**src/rtl/tick_delay_arbiter.sv**
```systemverilog
// Round-robin owner of one prescaled down-counter; grant one edge after req, done D*(PRESCALE_MAX+1) clocks after grant.
// Losing requests stay pending at their req level; TICK_DELAY_ABORT_EN lets an owner cancel by dropping req.
module tick_delay_arbiter #(
  parameter int NUM_REQ       = 4,
  parameter int PRESCALE_MAX  = 49,
  parameter int PRESCALE_SIZE = 6,
  parameter int DELAY_SIZE    = 16
) (
  input  logic                          clk,
  input  logic                          reset,
  input  logic [NUM_REQ-1:0]            req,
  input  logic [NUM_REQ*DELAY_SIZE-1:0] delay_ticks,
  output logic [NUM_REQ-1:0]            grant,
  output logic [NUM_REQ-1:0]            done,
  output logic                          busy,
  output logic                          tick
);

  localparam int IDXW = (NUM_REQ > 1) ? $clog2(NUM_REQ) : 1;
  localparam int IW1  = IDXW + 1;
  localparam logic [PRESCALE_SIZE-1:0] PMAX = PRESCALE_SIZE'(PRESCALE_MAX);
  localparam logic [IDXW-1:0]          LAST = IDXW'(NUM_REQ - 1);
  localparam logic [NUM_REQ-1:0]       ONE  = NUM_REQ'(1);

  typedef enum logic [1:0] {IDLE, COUNT, DONE} state_t;

  state_t                  state_q, state_d;
  logic [NUM_REQ-1:0]      grant_q, grant_d;
  logic [IDXW-1:0]         winner_q, winner_d;
  logic [IDXW-1:0]         rr_q, rr_d;
  logic [PRESCALE_SIZE-1:0] presc_q, presc_d;
  logic [DELAY_SIZE-1:0]   remaining_q, remaining_d;

  logic [DELAY_SIZE-1:0]   delay_arr [NUM_REQ];
  logic                    any_req;
  logic [IDXW-1:0]         win_idx;

  for (genvar g = 0; g < NUM_REQ; g++) begin : g_slice
    assign delay_arr[g] = delay_ticks[g*DELAY_SIZE +: DELAY_SIZE];
  end

  // Scan downward so the requester closest to rr_q is the last (winning) match.
  always_comb begin : arb
    logic [IW1-1:0] idx;
    any_req = 1'b0;
    win_idx = '0;
    idx     = '0;
    for (int i = NUM_REQ - 1; i >= 0; i--) begin
      idx = {1'b0, rr_q} + IW1'(i);
      if (idx >= IW1'(NUM_REQ)) idx = idx - IW1'(NUM_REQ);
      if (req[idx[IDXW-1:0]]) begin
        any_req = 1'b1;
        win_idx = idx[IDXW-1:0];
      end
    end
  end

  assign tick  = (state_q == COUNT) && (presc_q == PMAX);
  assign busy  = (state_q != IDLE);
  assign grant = grant_q;
  assign done  = (state_q == DONE) ? grant_q : '0;

  always_comb begin
    state_d     = state_q;
    grant_d     = grant_q;
    winner_d    = winner_q;
    rr_d        = rr_q;
    presc_d     = '0;
    remaining_d = remaining_q;
    unique case (state_q)
      IDLE: begin
        if (any_req) begin
          grant_d     = ONE << win_idx;
          winner_d    = win_idx;
          remaining_d = delay_arr[win_idx];
          rr_d        = (win_idx == LAST) ? '0 : win_idx + IDXW'(1);
          state_d     = (delay_arr[win_idx] == '0) ? DONE : COUNT;
        end
      end
      COUNT: begin
`ifdef TICK_DELAY_ABORT_EN
        if (!req[winner_q]) begin
          state_d = IDLE;
          grant_d = '0;
        end else
`endif
        begin
          presc_d = tick ? '0 : presc_q + PRESCALE_SIZE'(1);
          if (tick) begin
            remaining_d = remaining_q - DELAY_SIZE'(1);
            if (remaining_q == DELAY_SIZE'(1)) state_d = DONE;
          end
        end
      end
      DONE: begin
        state_d = IDLE;
        grant_d = '0;
      end
      default: begin
        state_d = IDLE;
        grant_d = '0;
      end
    endcase
  end

  always_ff @(posedge clk or posedge reset) begin
    if (reset) begin
      state_q     <= IDLE;
      grant_q     <= '0;
      winner_q    <= '0;
      rr_q        <= '0;
      presc_q     <= '0;
      remaining_q <= '0;
    end else begin
      state_q     <= state_d;
      grant_q     <= grant_d;
      winner_q    <= winner_d;
      rr_q        <= rr_d;
      presc_q     <= presc_d;
      remaining_q <= remaining_d;
    end
  end

endmodule

```
**config.mk**
```make
export PLATFORM = asap7
export DESIGN_NAME = tick_delay_arbiter
export DESIGN_NICKNAME = d
export VERILOG_FILES = /design/src/rtl/tick_delay_arbiter.sv
export SDC_FILE = /design/constraint.sdc
export NUM_CORES = 1
export LEC_CHECK = 0
export BUFFER_PORTS_ARGS = -buffer_cell BUFx2_ASAP7_75t_R
export CAP_MARGIN = 5
export CORE_ASPECT_RATIO = 2
export CORE_MARGIN = 2
export CORE_UTILIZATION = 40
export CORNER = BC
export DETAILED_ROUTE_END_ITERATION = 8
export PLACE_DENSITY = 0.62
export SLEW_MARGIN = 0
export SYNTH_ARGS = -nofsm -noshare
export SYNTH_HDL_FRONTEND = slang
export SYNTH_SLANG_ARGS = --single-unit
```
**constraint.sdc**
```tcl
# times in ps, capacitances in fF
create_clock -name clk -period 310 [get_ports clk]
set_input_delay 15.5 -clock clk [delete_from_list [all_inputs] [get_ports clk]]
set_output_delay 15.5 -clock clk [all_outputs]
set_load 1 [all_outputs]
```
**Word-level counts from Yosys, hierarchy flattened**

Cells that the tools add are included.

- Output and inout port bits: 10
- Word-level logic and storage cells: 81
- Input bits: 70
- Bits in registers: 30

- Multiplexer cells: 37
- $lt $le $gt $ge: 9
- Equal/unequal tests: 8
- Reduce and logical (&&, ||, !) cells: 9
- Bitwise operators: 2
- Shifts and indexed selects: 1
- Add/subtract/negate cells: 10

Operators by type and width:

| cell | count |
|---|---|
| $mux W16 | 4 |
| $bmux W16 S2 | 1 |
| $pmux W16 S2 | 1 |
| $mux W2 | 13 |
| $eq A16 B1 Y1 const B | 1 |
| $logic_not A16 Y1 | 1 |
| $sub A16 B1 Y16 const B | 1 |
| $ge A3 B3 Y1 const B | 4 |
| $lt A2 B3 Y1 const B | 4 |
| $mux W6 | 2 |
| $bmux W1 S2 | 4 |
| $mux W1 | 8 |
| $mux W4 | 2 |
| $pmux W4 S2 | 1 |
| $sub A2 B1 Y2 const B | 4 |
| $add A2 B2 Y3 const B | 2 |
| $add A6 B1 Y6 const B | 1 |
| $eq A6 B6 Y1 const B | 1 |
| $reduce_and A3 Y1 | 2 |
| $eq A2 B2 Y1 const B | 2 |
| $ne A2 B2 Y1 const B | 2 |
| $pmux W2 S2 | 1 |
| $reduce_and A2 Y1 | 2 |
| $reduce_bool A2 Y1 | 2 |
| 10 further kinds | 10 |

**Depth between registers and ports, before layout**

Gate-level depths: netlist of run 1.

- Word-level depth: 17
- Mapped depth: 10
- Gate-level depth less buffers: 8

**Worst setup path before layout of run 1**

Ideal clock, no wire load.

- Kind: reg-to-reg
- Start point: reg rr_q[1]
- End point: reg state_q[0]
- Data arrival time: 250.6 ps
- Clock period less this slack: 256.3 ps
- Buffers on the path: 1
- Setup slack: 53.7 ps
- Stages on the path, launching flop included: 10
- Path through: DFFASRHQNx1 > OAI21x1 > AO221x2 > BUFx6f > OA211x2 > AO211x2 > AO22x1 > OR5x1 > OR4x1 > AO32x1

- Cells in the longest elaborated chain, start to end: 17
- Elaborated cells between the ends (all ways): 41
- Those cells by class: add/sub (7); order compare (4); eq/ne (1); mux (26); bitwise (1); reduce/logical (2)

RTL lines:

| item | line | text |
|---|---|---|
| from (decl) | 30 | `logic [IDXW-1:0] rr_q, rr_d;` |
| from (signal assigned) | 118 | `rr_q <= rr_d;` |
| $add A2 B2 Y3 | 49 | `idx = {1'b0, rr_q} + IW1'(i);` |
| $ge A3 B3 Y1 / $sub A2 B1 Y2 (equally long branches) | 50 | `if (idx >= IW1'(NUM_REQ)) idx = idx - IW1'(NUM_REQ);` |
| $mux W2 | 50 |  |
| $bmux W1 S2 | 51 | `if (req[idx[IDXW-1:0]]) begin` |
| $mux W1 (implied by the code) | 51 |  |
| $mux W2 (4 in a row) | 51 |  |
| $not A2 Y3 (implied by the code) | 77 | `state_d = (delay_arr[win_idx] == '0) ? DONE : COUNT;` |
| $bmux W16 S2 | 77 |  |
| $mux W16 (implied by the code) (2 in a row) | 77 |  |
| $logic_not A16 Y1 | 77 |  |
| $mux W2 | 77 |  |
| $mux W2 | 72 | `if (any_req) begin` |
| $pmux W2 S2 | 70 | `unique case (state_q)` |
| to (signal assigned) | 115 | `state_q <= state_d;` |
| to (decl) | 27 | `state_t state_q, state_d;` |

Parallel ways exist; a longest one is shown, timed or not. The select of a mux whose other input is x is not followed.
A chain may end at the register's enable or synchronous reset.

**Final worst setup path of run 1**

Same ends and word-level chain as after synthesis.

==> Flow_metrics.wiki, run 1 <==
{| class="wikitable"
! Metric !! Value
|-
| Run status || finished clean
|-
| Final cell utilization of the core || 51.6%
|-
| Mapped Cells || 292
|-
| Critical path cell sequence || OAI21x1 > AO221x2 > OA21x2 > AND2x2 > OA22x2 > OR5x1 > OR4x1 > AO32x1
|-
| Clock edge transition at the registers on the reported setup and hold paths || 16 ps
|-
| Vias per cell || 6.49
|-
| DRC Markers || 0
|-
| Type of the worst min-delay path || in -> reg
|-
| Arrival time of the worst setup path || 322 ps
|-
| Top library cells by usage in the layout, fill and taps aside || BUFx2_ASAP7_75t_R (79), AO21x1_ASAP7_75t_R (45), DFFASRHQNx1_ASAP7_75t_R (30), TIEHIx1_ASAP7_75t_R (30), AND3x1_ASAP7_75t_R (24)
|-
| Area of the mapped netlist || 38.2 sq um
|-
| CTS hold repair buffers || 0
|-
| Depth of the CTS H-tree || 2
|-
| Floorplan Core Area || 92.6 sq um
|-
| Pin count of the biggest net entering global routing || 35
|-
| Wire length of the first global-routing pass || 1640 um
|-
| DIE WIDTH || 10.9 um
|-
| Number of max-slew violations in the final report || 0
|-
| Fmax || 3.52 GHz
|-
| Total setup buffers inserted after CTS || 0
|-
| Slew at the pin with the worst max-slew slack || 193 ps
|-
| Required time of the critical path || 348 ps
|-
| Mean cell area of the mapped netlist || 0.131 sq um
|-
| Detailed-route via count || 3185
|-
| Category of the most critical setup path || reg -> reg
|-
| Crit path launch type || flop
|-
| Number of I/O pins || 80
|-
| Register area || 11.4 sq um
|-
| Post-layout net count || 460
|-
| Count of nets left with antenna violations after detail routing || 0
|-
| Master of the slowest instance on the critical path || DFFASRHQNx1_ASAP7_75t_R
|-
| Number of buffers added on ports || 79
|-
| Final worst path period share || 91.7%
|-
| Clock tree from TritonCTS || done
|-
| Commonest non-fill, non-tap cell in the layout || BUFx2_ASAP7_75t_R
|-
| Violation count after the first detailed-route iteration || 48
|-
| Post-DR wirelength/cell || 2.18 um
|-
| Kind of end point of the critical path || flop
|-
| Total power || 0.00121 W
|-
| Initial cell density of the core || 41.3%
|-
| Vias in the first global route || 3141
|-
| Max-capacitance violation count || 0
|-
| Number of placement rows || 50
|-
| Leakage Power || 22.5 nW
|-
| Top fanout value on the critical path || 24
|-
| Number of hold-slack violations in the final timing report || 0
|-
| Total negative slack || 0 ps
|-
| CTS sink cnt || 30
|-
| Cells resized by post-CTS repair || 0
|-
| Highest ir drop seen on vdd || 0.00442 V
|-
| Post-synth cell types || 34
|-
| Max Root-Sink Buffers || 2
|-
| Fin Clk Skew || 2.53 ps
|-
| Synthesized flop and latch total || 30
|-
| Number of warning messages in the yosys log || 1
|-
| Power per cell area || 25300 nW/um^2
|-
| Worst-case headroom to the max-slew limit || 39.8%
|-
| Clock root buffer || BUFx4_ASAP7_75t_R
|-
| Number of CTS-inserted buffers || 5
|-
| Insertion delay to the later sink of the worst-skew pair || 42 ps
|-
| Die Area || 194 sq um
|-
| Die Y-Extent || 17.8 um
|-
| Fillcell total || 531
|-
| Post-layout minimum cycle time || 284 ps
|-
| Fraction of the yosys area taken by sequential cells || 29.8%
|-
| Area Growth Syn to Fin || 25.1%
|-
| Final RePlAce weighted congestion || 0.525
|-
| Detail Placement HPWL || 879 um
|-
| Share of async-settable or async-resettable flops after synthesis || 100%
|-
| Fraction of final layout cells sized beyond drive strength 1 || 42.5%
|-
| All-layer global routing usage || 6.56%
|-
| Final Routed Wirelength || 1070 um
|-
| Ant diodes || 0
|-
| Max stage delay on crit path || 57 ps
|-
| Total area of multi-input combinational cells || 24.1 sq um
|-
| Main flop type after synthesis || DFFASRHQNx1_ASAP7_75t_R
|-
| Final setup violating endpoints || 0
|-
| Iteration count of the initial detailed-routing pass || 3
|-
| Unrepaired setup endpoints after global routing || false
|-
| Total global routing overflow || 0
|}
## report_power, final
group          internal, W  leakage [nW]  switching, W
Clock            0.0000765         0.826     0.0000557
Combinational     0.000366          18.3      0.000396
Sequential        0.000228          3.40     0.0000884
## kinds of logic after synthesis
kind of cell,share of synthesized area [%]
simple gates,19.0
buf+inv,6.98
flops,29.8
compound gates,42.8
other cells,0.115
xor+xnor,1.26
## registers in the layout, summed over array words and instances, names as in the netlist
name         cells
remaining_q     16
presc_q          6
grant            4
rr_q             2
state_q          2
## routing by layer
layer | track usage [%] | routed length, um
M2 | 10.3 | 317
M3 | 14.7 | 571
M4 | 3.11 | 101
M5 | 3.63 | 79
M6 | 0 | 0
M7 | 0 | 0
## cell type report
type                    count  area share [%]
tie cells                  30            2.75
well taps                 100            6.10
inverters                  22            2.04
clock buffers               7            1.92
flip-flops and latches     30            23.8
multi-input cells         219            50.5
clock inverters             1           0.183
repair buffers             82            12.7
## Yosys cell counts (all sizes together), types with 6 or more instances
cell type,instances,area (sq um)
OAI21,11,1.28
INV,22,0.977
OA21,15,1.53
AOI21,12,1.40
AND3,24,2.10
NAND2,8,0.700
AND2,20,1.75
DFFASRHQN,30,11.4
OA22,6,0.875
OA211,14,1.63
BUF,20,1.69
NOR2,6,0.525
OR3,6,0.525
AO22,6,0.787
AO211,12,2.80
AO21,45,3.94
## per-stage QoR
stage / instances / cell area (sq um) / hold WS, ps / worst slack [ps]
2_1_floorplan: 321 / 39.5 / 36.5 / 53.7
3_3_place_gp: 483 / 46.8 / 38.3 / 31.4
3_5_place_dp: 483 / 46.8 / 38.5 / 27.5
4_1_cts: 491 / 47.8 / 13.5 / 26.2
5_1_grt: 491 / 47.8 / 13.6 / 17.7
6_report: 491 / 47.8 / 14.1 / 25.7
## final timing paths
path,start,end,slack [ps],cells after the start
max in group asynchronous,reset,remaining_q[13]$_DFFE_PP0P_,258,2
worst min register to register,remaining_q[12]$_DFFE_PP0P_,remaining_q[12]$_DFFE_PP0P_,39,1
worst max register to register,rr_q[1]$_DFFE_PP0P_,state_q[0]$_DFFE_PP0P_,26,8
worst min-delay path,delay_ticks[0],remaining_q[0]$_DFFE_PP0P_,14,4
min in group asynchronous,reset,presc_q[0]$_DFF_PP0_,19,2
worst max-delay path,rr_q[1]$_DFFE_PP0P_,state_q[0]$_DFFE_PP0P_,26,8
## worst max-delay path, delay by kind of cell, from the launching register on
family / cells / cell delay (ps)
DFF: 1 / 57
AOI/OAI and AO/OA: 5 / 135
and+or+nand+nor: 3 / 86
No activity file was read; power rests on OpenSTA's default activity.
==> run 2, diff against run 1 <==
--- a/config.mk
+++ b/config.mk
@@ -11,6 +11,7 @@
 export CORE_MARGIN = 2
 export CORE_UTILIZATION = 40
 export CORNER = BC
+export CTS_BUF_LIST = BUFx2_ASAP7_75t_R
 export DETAILED_ROUTE_END_ITERATION = 8
 export PLACE_DENSITY = 0.62
 export SLEW_MARGIN = 0
==> Flow_metrics.wiki, run 2 (synthesized netlist as in run 1, its figures left out) <==
{| class="wikitable"
! Metric !! Value
|-
| Cells resized by post-CTS repair || 0 (unchanged)
|-
| Commonest non-fill, non-tap cell in the layout || BUFx2_ASAP7_75t_R
|-
| Top sig layer || M5
|-
| Arrival time of the worst setup path || 312 ps (-11 ps)
|-
| DRC Markers || 0 (unchanged)
|-
| Total negative slack || 0 ps (unchanged)
|-
| Share of total power in combinational logic || 65.7% (+2.7 points)
|-
| Iteration count of the initial detailed-routing pass || 4 (+1)
|-
| Category of the most critical setup path || reg -> reg
|-
| Post-DR wirelength/cell || 2.17 um (-0.28%)
|-
| Post-route standard cell area excluding fillers || 47.3 sq um (-0.92%)
|-
| Post-layout minimum cycle time || 284 ps (+0.0816 ps)
|-
| Final Routed Wirelength || 1070 um (-0.28%)
|-
| DR WL M4 || 104 um (+3.0%)
|-
| Net switching power figure || 0.000540 W (-0.17%)
|-
| Final RePlAce weighted congestion || 0.525 (unchanged)
|-
| Design internal power || 0.000618 W (-7.7%)
|-
| Number of buffers added on ports || 79 (unchanged)
|-
| Detailed-route via count || 3186 (+0.031%)
|-
| Register ranked first by flip-flop count || remaining_q
|-
| Switching part of the total power || 46.6% (+2.0 points)
|-
| Detail Placement HPWL || 879 um (unchanged)
|-
| Violation count after the first detailed-route iteration || 58 (+21%)
|-
| Fin Clk Skew || 3.78 ps (+1.25 ps)
|-
| Total M3 wirelength after detailed routing || 567 um (-0.70%)
|-
| Fmax || 3.52 GHz (about the same)
|-
| Run status || finished clean
|-
| Unrepaired setup endpoints after global routing || false
|-
| Total area of multi-input combinational cells || 24.1 sq um (unchanged)
|-
| Clock edge transition at the registers on the reported setup and hold paths || 25 ps (+9 ps)
|-
| Crit path launch type || flop
|-
| Placement Setup Slack || 27.5 ps (unchanged)
|-
| Pin count of the biggest net entering global routing || 35 (unchanged)
|-
| Max FFs per register || 16 (unchanged)
|-
| Wire length of the first global-routing pass || 1640 um (+0.12%)
|-
| Number of max-slew violations in the final report || 0 (unchanged)
|-
| Count of nets left with antenna violations after detail routing || 0 (unchanged)
|-
| Top fanout value on the critical path || 24 (unchanged)
|-
| Clock group share of total power || 7.1% (-3.8 points)
|-
| Post-layout net count || 460 (unchanged)
|-
| DIE WIDTH || 10.9 um (unchanged)
|-
| Fillcell total || 535 (+0.75%)
|-
| Slew at the pin with the worst max-slew slack || 192 ps (-0.600 ps)
|-
| Vias per cell || 6.49 (about the same)
|-
| Type of the worst min-delay path || in -> reg
|-
| Worst-case headroom to the max-slew limit || 40.0% (+0.19 points)
|-
| Ant diodes || 0 (unchanged)
|-
| Kind of end point of the critical path || flop
|-
| Fraction of final layout cells sized beyond drive strength 1 || 42.5% (unchanged)
|-
| Register area || 11.4 sq um (unchanged)
|-
| M2 layer wirelength in the final routing || 310 um (-2.2%)
|-
| Final setup violating endpoints || 0 (unchanged)
|-
| CTS sink cnt || 30 (unchanged)
|-
| Max Root-Sink Buffers || 2 (unchanged)
|-
| CTS hold repair buffers || 0 (unchanged)
|-
| Depth of the CTS H-tree || 2 (unchanged)
|-
| Power per cell area || 24500 nW/um^2 (-3.5%)
|-
| Number of hold-slack violations in the final timing report || 0 (unchanged)
|-
| Highest ir drop seen on vdd || 0.00438 V (-0.84%)
|-
| Die Area || 194 sq um (unchanged)
|-
| Total setup buffers inserted after CTS || 0 (unchanged)
|-
| Final worst path period share || 91.7% (about the same)
|-
| Required time of the critical path || 337 ps (-11 ps)
|-
| Area Growth Syn to Fin || 23.9%
|-
| Worst setup slack after layout || 25.6 ps (-0.0816 ps)
|-
| Clock root buffer || BUFx2_ASAP7_75t_R
|-
| Number of I/O pins || 80 (unchanged)
|-
| Floorplan Core Area || 92.6 sq um (unchanged)
|-
| Initial cell density of the core || 41.3% (unchanged)
|-
| Number of placement rows || 50 (unchanged)
|-
| Total global routing overflow || 0 (unchanged)
|-
| Top library cells by usage in the layout, fill and taps aside || BUFx2_ASAP7_75t_R (84), AO21x1_ASAP7_75t_R (45), DFFASRHQNx1_ASAP7_75t_R (30), TIEHIx1_ASAP7_75t_R (30), AND3x1_ASAP7_75t_R (24)
|-
| Placed cell area || 46.8 sq um (unchanged)
|-
| Max-capacitance violation count || 0 (unchanged)
|-
| Leakage Power || 22.0 nW (-2.1%)
|-
| Number of CTS-inserted buffers || 5 (unchanged)
|-
| Insertion delay to the later sink of the worst-skew pair || 39 ps (-3 ps)
|-
| Clock tree from TritonCTS || done
|-
| All-layer global routing usage || 6.56% (+0.0070 points)
|-
| Vias in the first global route || 3134 (-0.22%)
|-
| Register share of total power || 27.2% (+1.1 points)
|-
| Die Y-Extent || 17.8 um (unchanged)
|}
run 2: per-stage QoR:
stage / hold slack [ps] / total power (W) / util [%] / instances
after floorplan: 36.5 / 0.00100 / - / 321
after global placement: 38.3 / 0.00107 / 50.5 / 483
after detailed placement: 38.5 / 0.00108 / 50.5 / 483
after CTS: 14.0 / 0.00116 / 51.1 / 491
after global routing: 13.5 / 0.00120 / 51.1 / 491
final: 15.5 / 0.00116 / 51.1 / 491
run 2: area by class of cell:
class                   count  area share (%)
repair buffers             82            12.8
inverters                  22            2.06
tie cells                  30            2.77
clock buffers               5           0.770
flip-flops and latches     30            24.0
well taps                 100            6.16
multi-input cells         219            50.9
clock inverters             3           0.431
run 2: path summary, 6_finish.rpt:
path | start | end | slack, ps | cells past startpoint
setup reg to reg | rr_q[1]$_DFFE_PP0P_ | state_q[1]$_DFFE_PP0P_ | 26 | 8
max in group asynchronous | reset | remaining_q[8]$_DFFE_PP0P_ | 256 | 2
hold / removal | delay_ticks[0] | remaining_q[0]$_DFFE_PP0P_ | 15 | 4
min in group asynchronous | reset | presc_q[0]$_DFF_PP0_ | 20 | 2
hold reg to reg | remaining_q[12]$_DFFE_PP0P_ | remaining_q[12]$_DFFE_PP0P_ | 39 | 1
setup / recovery | rr_q[1]$_DFFE_PP0P_ | state_q[1]$_DFFE_PP0P_ | 26 | 8
run 2: power groups by stage:
stage,registers [W],logic [W],clock network [W]
floorplan,0.000294,0.000708,0
global placement,0.000318,0.000757,0
detailed placement,0.000319,0.000761,0
CTS,0.000315,0.000762,0.0000835
global route,0.000321,0.000794,0.0000877
finish,0.000315,0.000761,0.0000822
run 2: per-layer routing:
metal | vias to the layer above | track usage (%)
M2 | 1703 | 10.4
M7 | - | 0
M5 | 0 | 3.63
M3 | 179 | 14.7
M4 | 54 | 3.11
M1 | 1250 | -
M6 | 0 | 0
run 2: worst max-delay path: stages, from the launching register on:
cell,delay (ps)
DFFASRHQNx1_ASAP7_75t_R,59
OAI21x1_ASAP7_75t_R,12
AO221x2_ASAP7_75t_R,39
OA21x2_ASAP7_75t_R,39
AND2x2_ASAP7_75t_R,25
OA22x2_ASAP7_75t_R,21
OR5x1_ASAP7_75t_R,34
OR4x1_ASAP7_75t_R,28
AOI221x1_ASAP7_75t_R,13
==> run 3, diff against run 2 <==
--- a/config.mk
+++ b/config.mk
@@ -5,6 +5,7 @@
 export SDC_FILE = /design/constraint.sdc
 export NUM_CORES = 1
 export LEC_CHECK = 0
+export ABC_AREA = 1
 export BUFFER_PORTS_ARGS = -buffer_cell BUFx2_ASAP7_75t_R
 export CAP_MARGIN = 5
 export CORE_ASPECT_RATIO = 2
@@ -13,7 +14,7 @@
 export CORNER = BC
 export CTS_BUF_LIST = BUFx2_ASAP7_75t_R
 export DETAILED_ROUTE_END_ITERATION = 8
-export PLACE_DENSITY = 0.62
+export PLACE_DENSITY = 0.6
 export SLEW_MARGIN = 0
 export SYNTH_ARGS = -nofsm -noshare
 export SYNTH_HDL_FRONTEND = slang
==> Flow_metrics.wiki, run 3 <==
{| class="wikitable"
! Metric !! Value
|-
| Number of buffers added on ports || 79 (unchanged)
|-
| DRC Markers || 0 (unchanged)
|-
| Slew at the pin with the worst max-slew slack || 198 ps (+6.26 ps)
|-
| Area Growth Syn to Fin || 30.6%
|-
| Fraction of the yosys area taken by sequential cells || 19.5% (-10 points)
|-
| Fmax || 3.23 GHz (-8.1%)
|-
| Depth of the worst register-to-register path || 16 (+8)
|-
| Initial cell density of the core || 41.0% (-0.22 points)
|-
| Arrival time of the worst setup path || 334 ps (+22 ps)
|-
| Die Area || 264 sq um (+36%)
|-
| Iteration count of the initial detailed-routing pass || 4 (unchanged)
|-
| Share of the synthesized area in the top cell type || 19.5% (-10 points)
|-
| Most frequent cell after synthesis || NAND2x1_ASAP7_75t_R
|-
| Area of the mapped netlist || 58.2 sq um (+52%)
|-
| Fraction of final layout cells sized beyond drive strength 1 || 30.3% (-12 points)
|-
| CTS hold repair buffers || 0 (unchanged)
|-
| Required time of the critical path || 334 ps (-3 ps)
|-
| All-layer global routing usage || 7.08% (+0.52 points)
|-
| Number of warning messages in the yosys log || 1 (unchanged)
|-
| Final worst path period share || 99.8% (+8.1 points)
|-
| DIE WIDTH || 12.5 um (+15%)
|-
| R2R Path Start || rr_q[0]$_DFFE_PP0P_
|-
| Share of async-settable or async-resettable flops after synthesis || 100% (unchanged)
|-
| CTS sink cnt || 30 (unchanged)
|-
| Kind of end point of the critical path || flop
|-
| Die Y-Extent || 21.1 um (+18%)
|-
| Clock tree from TritonCTS || done
|-
| Crit path launch type || flop
|-
| Post-layout net count || 804 (+75%)
|-
| Post-route standard cell area excluding fillers || 76.1 sq um (+61%)
|-
| Total global routing overflow || 0 (unchanged)
|-
| Post-synth cell types || 31 (-8.8%)
|-
| Mean cell area of the mapped netlist || 0.104 sq um (-20%)
|-
| Floorplan Core Area || 142 sq um (+53%)
|-
| Total negative slack || 0 ps (unchanged)
|-
| Highest ir drop seen on vdd || 0.00196 V (-55%)
|-
| Number of placement rows || 62 (+24%)
|-
| Violation count after the first detailed-route iteration || 114 (+97%)
|-
| Total power || 0.000600 W (-48%)
|-
| Depth of the CTS H-tree || 2 (unchanged)
|-
| Max FFs per register || 16 (unchanged)
|-
| Final Routed Wirelength || 1530 um (+44%)
|-
| Wire length of the first global-routing pass || 2380 um (+46%)
|-
| Run status || finished clean
|-
| Register ranked first by flip-flop count || remaining_q
|-
| Worst-case headroom to the max-slew limit || 38.0% (-2.0 points)
|-
| Leading post-synthesis cells by cell area || DFFASRHQNx1_ASAP7_75t_R (20%), NAND2x1_ASAP7_75t_R (15%), NOR2x1_ASAP7_75t_R (15%)
|-
| Fillcell total || 898 (+68%)
|-
| Post-layout minimum cycle time || 309 ps (+25.1 ps)
|-
| Detailed-route via count || 4968 (+56%)
|-
| Number of CTS-inserted buffers || 5 (unchanged)
|-
| Worst hold slack across all endpoints || 19.5 ps (+4.03 ps)
|-
| Number of I/O pins || 80 (unchanged)
|-
| Clock root buffer || BUFx2_ASAP7_75t_R
|-
| Number of hold-slack violations in the final timing report || 0 (unchanged)
|-
| Worst R2R Setup Slack || 0.5 ps (-25 ps)
|-
| Commonest non-fill, non-tap cell in the layout || INVx1_ASAP7_75t_R
|-
| Insertion delay to the later sink of the worst-skew pair || 38 ps (about the same)
|-
| Ant diodes || 0 (unchanged)
|-
| Type of the worst min-delay path || in -> async
|-
| Leading cell types by count after synthesis || NAND2x1_ASAP7_75t_R (103), INVx1_ASAP7_75t_R (102), NOR2x1_ASAP7_75t_R (101)
|-
| Power per cell area || 7890 nW/um^2 (-68%)
|-
| Mapped Cells || 559 (+91%)
|-
| Vias in the first global route || 4965 (+58%)
|-
| Count of nets left with antenna violations after detail routing || 0 (unchanged)
|-
| Max Root-Sink Buffers || 2 (unchanged)
|-
| Final setup violating endpoints || 0 (unchanged)
|-
| Number of max-slew violations in the final report || 0 (unchanged)
|-
| Unrepaired setup endpoints after global routing || true
|-
| Leakage Power || 46.7 nW (+110%)
|-
| Category of the most critical setup path || reg -> reg
|-
| Pin count of the biggest net entering global routing || 31 (-11%)
|-
| Top fanout value on the critical path || 7 (-71%)
|-
| Max-capacitance violation count || 0 (unchanged)
|-
| Post-DR wirelength/cell || 1.79 um (-18%)
|-
| Placed cell area || 71.0 sq um (+52%)
|-
| Fin Clk Skew || 2.95 ps (-0.826 ps)
|-
| Synthesized flop and latch total || 30 (unchanged)
|-
| Detail Placement HPWL || 1260 um (+44%)
|-
| Vias per cell || 5.78 (-11%)
|-
| Clock edge transition at the registers on the reported setup and hold paths || 21 ps (-3 ps)
|-
| Main flop type after synthesis || DFFASRHQNx1_ASAP7_75t_R
|-
| Top library cells by usage in the layout, fill and taps aside || INVx1_ASAP7_75t_R (101), NAND2x1_ASAP7_75t_R (99), NOR2x1_ASAP7_75t_R (98)
|-
| Worst R2R End || state_q[0]$_DFFE_PP0P_
|-
| Final cell utilization of the core || 53.6% (+2.5 points)
|-
| Largest area contributor in the synthesized netlist || DFFASRHQNx1_ASAP7_75t_R
|-
| Final RePlAce weighted congestion || 0.587 (+12%)
|}
==> run 3: changes by cell type in the layout (fill, tap and decap cells not counted), moves of 17 or more <==
cell                 before  now
AO21x1_ASAP7_75t_R       45   28
AOI21x1_ASAP7_75t_R      12   43
BUFx3_ASAP7_75t_R         2   62
INVx1_ASAP7_75t_R        21  101
NAND2x1_ASAP7_75t_R       8   99
NOR2x1_ASAP7_75t_R        6   98
OAI21x1_ASAP7_75t_R      11   54
==> run 3: metrics by stage <==
stage                     setup WS [ps]  cells
after global routing              -10.1    859
after floorplan                    9.15    588
after global placement             1.37    817
final                             0.515    859
after CTS                        0.0241    849
after detailed placement          -3.37    817
==> run 3: critical path, stage by stage (launching register included) <==
cell	delay (ps)
DFFASRHQNx1_ASAP7_75t_R	50
BUFx6f_ASAP7_75t_R	21
XOR2x2_ASAP7_75t_R	30
NOR2x1_ASAP7_75t_R	16
BUFx3_ASAP7_75t_R	17
NOR2x1_ASAP7_75t_R	8
OAI21x1_ASAP7_75t_R	10
AOI21x1_ASAP7_75t_R	20
INVx3_ASAP7_75t_R	18
BUFx6f_ASAP7_75t_R	20
AOI21x1_ASAP7_75t_R	11
NOR2x1_ASAP7_75t_R	15
NAND2x1_ASAP7_75t_R	14
NOR2x1_ASAP7_75t_R	9
NAND2x1_ASAP7_75t_R	12
OAI21x1_ASAP7_75t_R	11
NAND2x2_ASAP7_75t_R	8
==> run 3: how the worst max path moves through the flow <==
stage | startpoint | to | slack, ps | cells after the start
after floorplan | rr_q[0]$_DFFE_PP0P_ | state_q[0]$_DFFE_PP0P_ | 9 | 17
after global placement | rr_q[0]$_DFFE_PP0P_ | state_q[0]$_DFFE_PP0P_ | 1 | 18
after detailed placement | rr_q[0]$_DFFE_PP0P_ | state_q[0]$_DFFE_PP0P_ | -3 | 18
after CTS | rr_q[0]$_DFFE_PP0P_ | state_q[0]$_DFFE_PP0P_ | 0.02 | 18
after global routing | rr_q[0]$_DFFE_PP0P_ | state_q[0]$_DFFE_PP0P_ | -10 | 17
final | rr_q[0]$_DFFE_PP0P_ | state_q[0]$_DFFE_PP0P_ | 0.5 | 16
==> run 3: repair_timing <==
item | in CTS | in global routing
gates resized for setup | 16 | 19
gates cloned | 5 | 0
setup endpoints to repair | 2 | 5
pin swaps | 7 | 28
setup buffers | 19 | 10
==> run 3: cell families after synthesis <==
group                     after synthesis  synth area share, %
and+or+nand+nor                       246                 38.1
AOI/OAI and AO/OA                     148                 28.0
buffers and inverters                 129                 12.9
DFF                                    30                 19.5
xor gates and xnor gates                5                 1.38
other                                   1               0.0751
==> run 3: layout make-up <==
type / instances / area (sq um) / area share, %
Multi-Input combinational cell: 399 / 39.9 / 52.4
Tie cell: 30 / 1.31 / 1.72
Timing Repair Buffer: 163 / 14.6 / 19.2
Inverter: 105 / 4.74 / 6.23
Tap cell: 124 / 3.62 / 4.75
Clock buffer: 6 / 0.437 / 0.575
Clock inverter: 2 / 0.117 / 0.153
Sequential cell: 30 / 11.4 / 14.9
==> run 3: metal layers <==
layer / GRT usage, % / wire length, um
M7: 0.215 / 5
M6: 0 / 0
M5: 2.87 / 90
M4: 1.82 / 93
M3: 17.8 / 919
M2: 11.0 / 424
==> run 3: power by group <==
part / switching [W] / internal, W / leakage [nW]
clock: 0.0000516 / 0.0000278 / 0.326
sequential: 0.00000191 / 0.000105 / 3.50
combinational: 0.000232 / 0.000182 / 42.9
total: 0.000285 / 0.000315 / 46.7
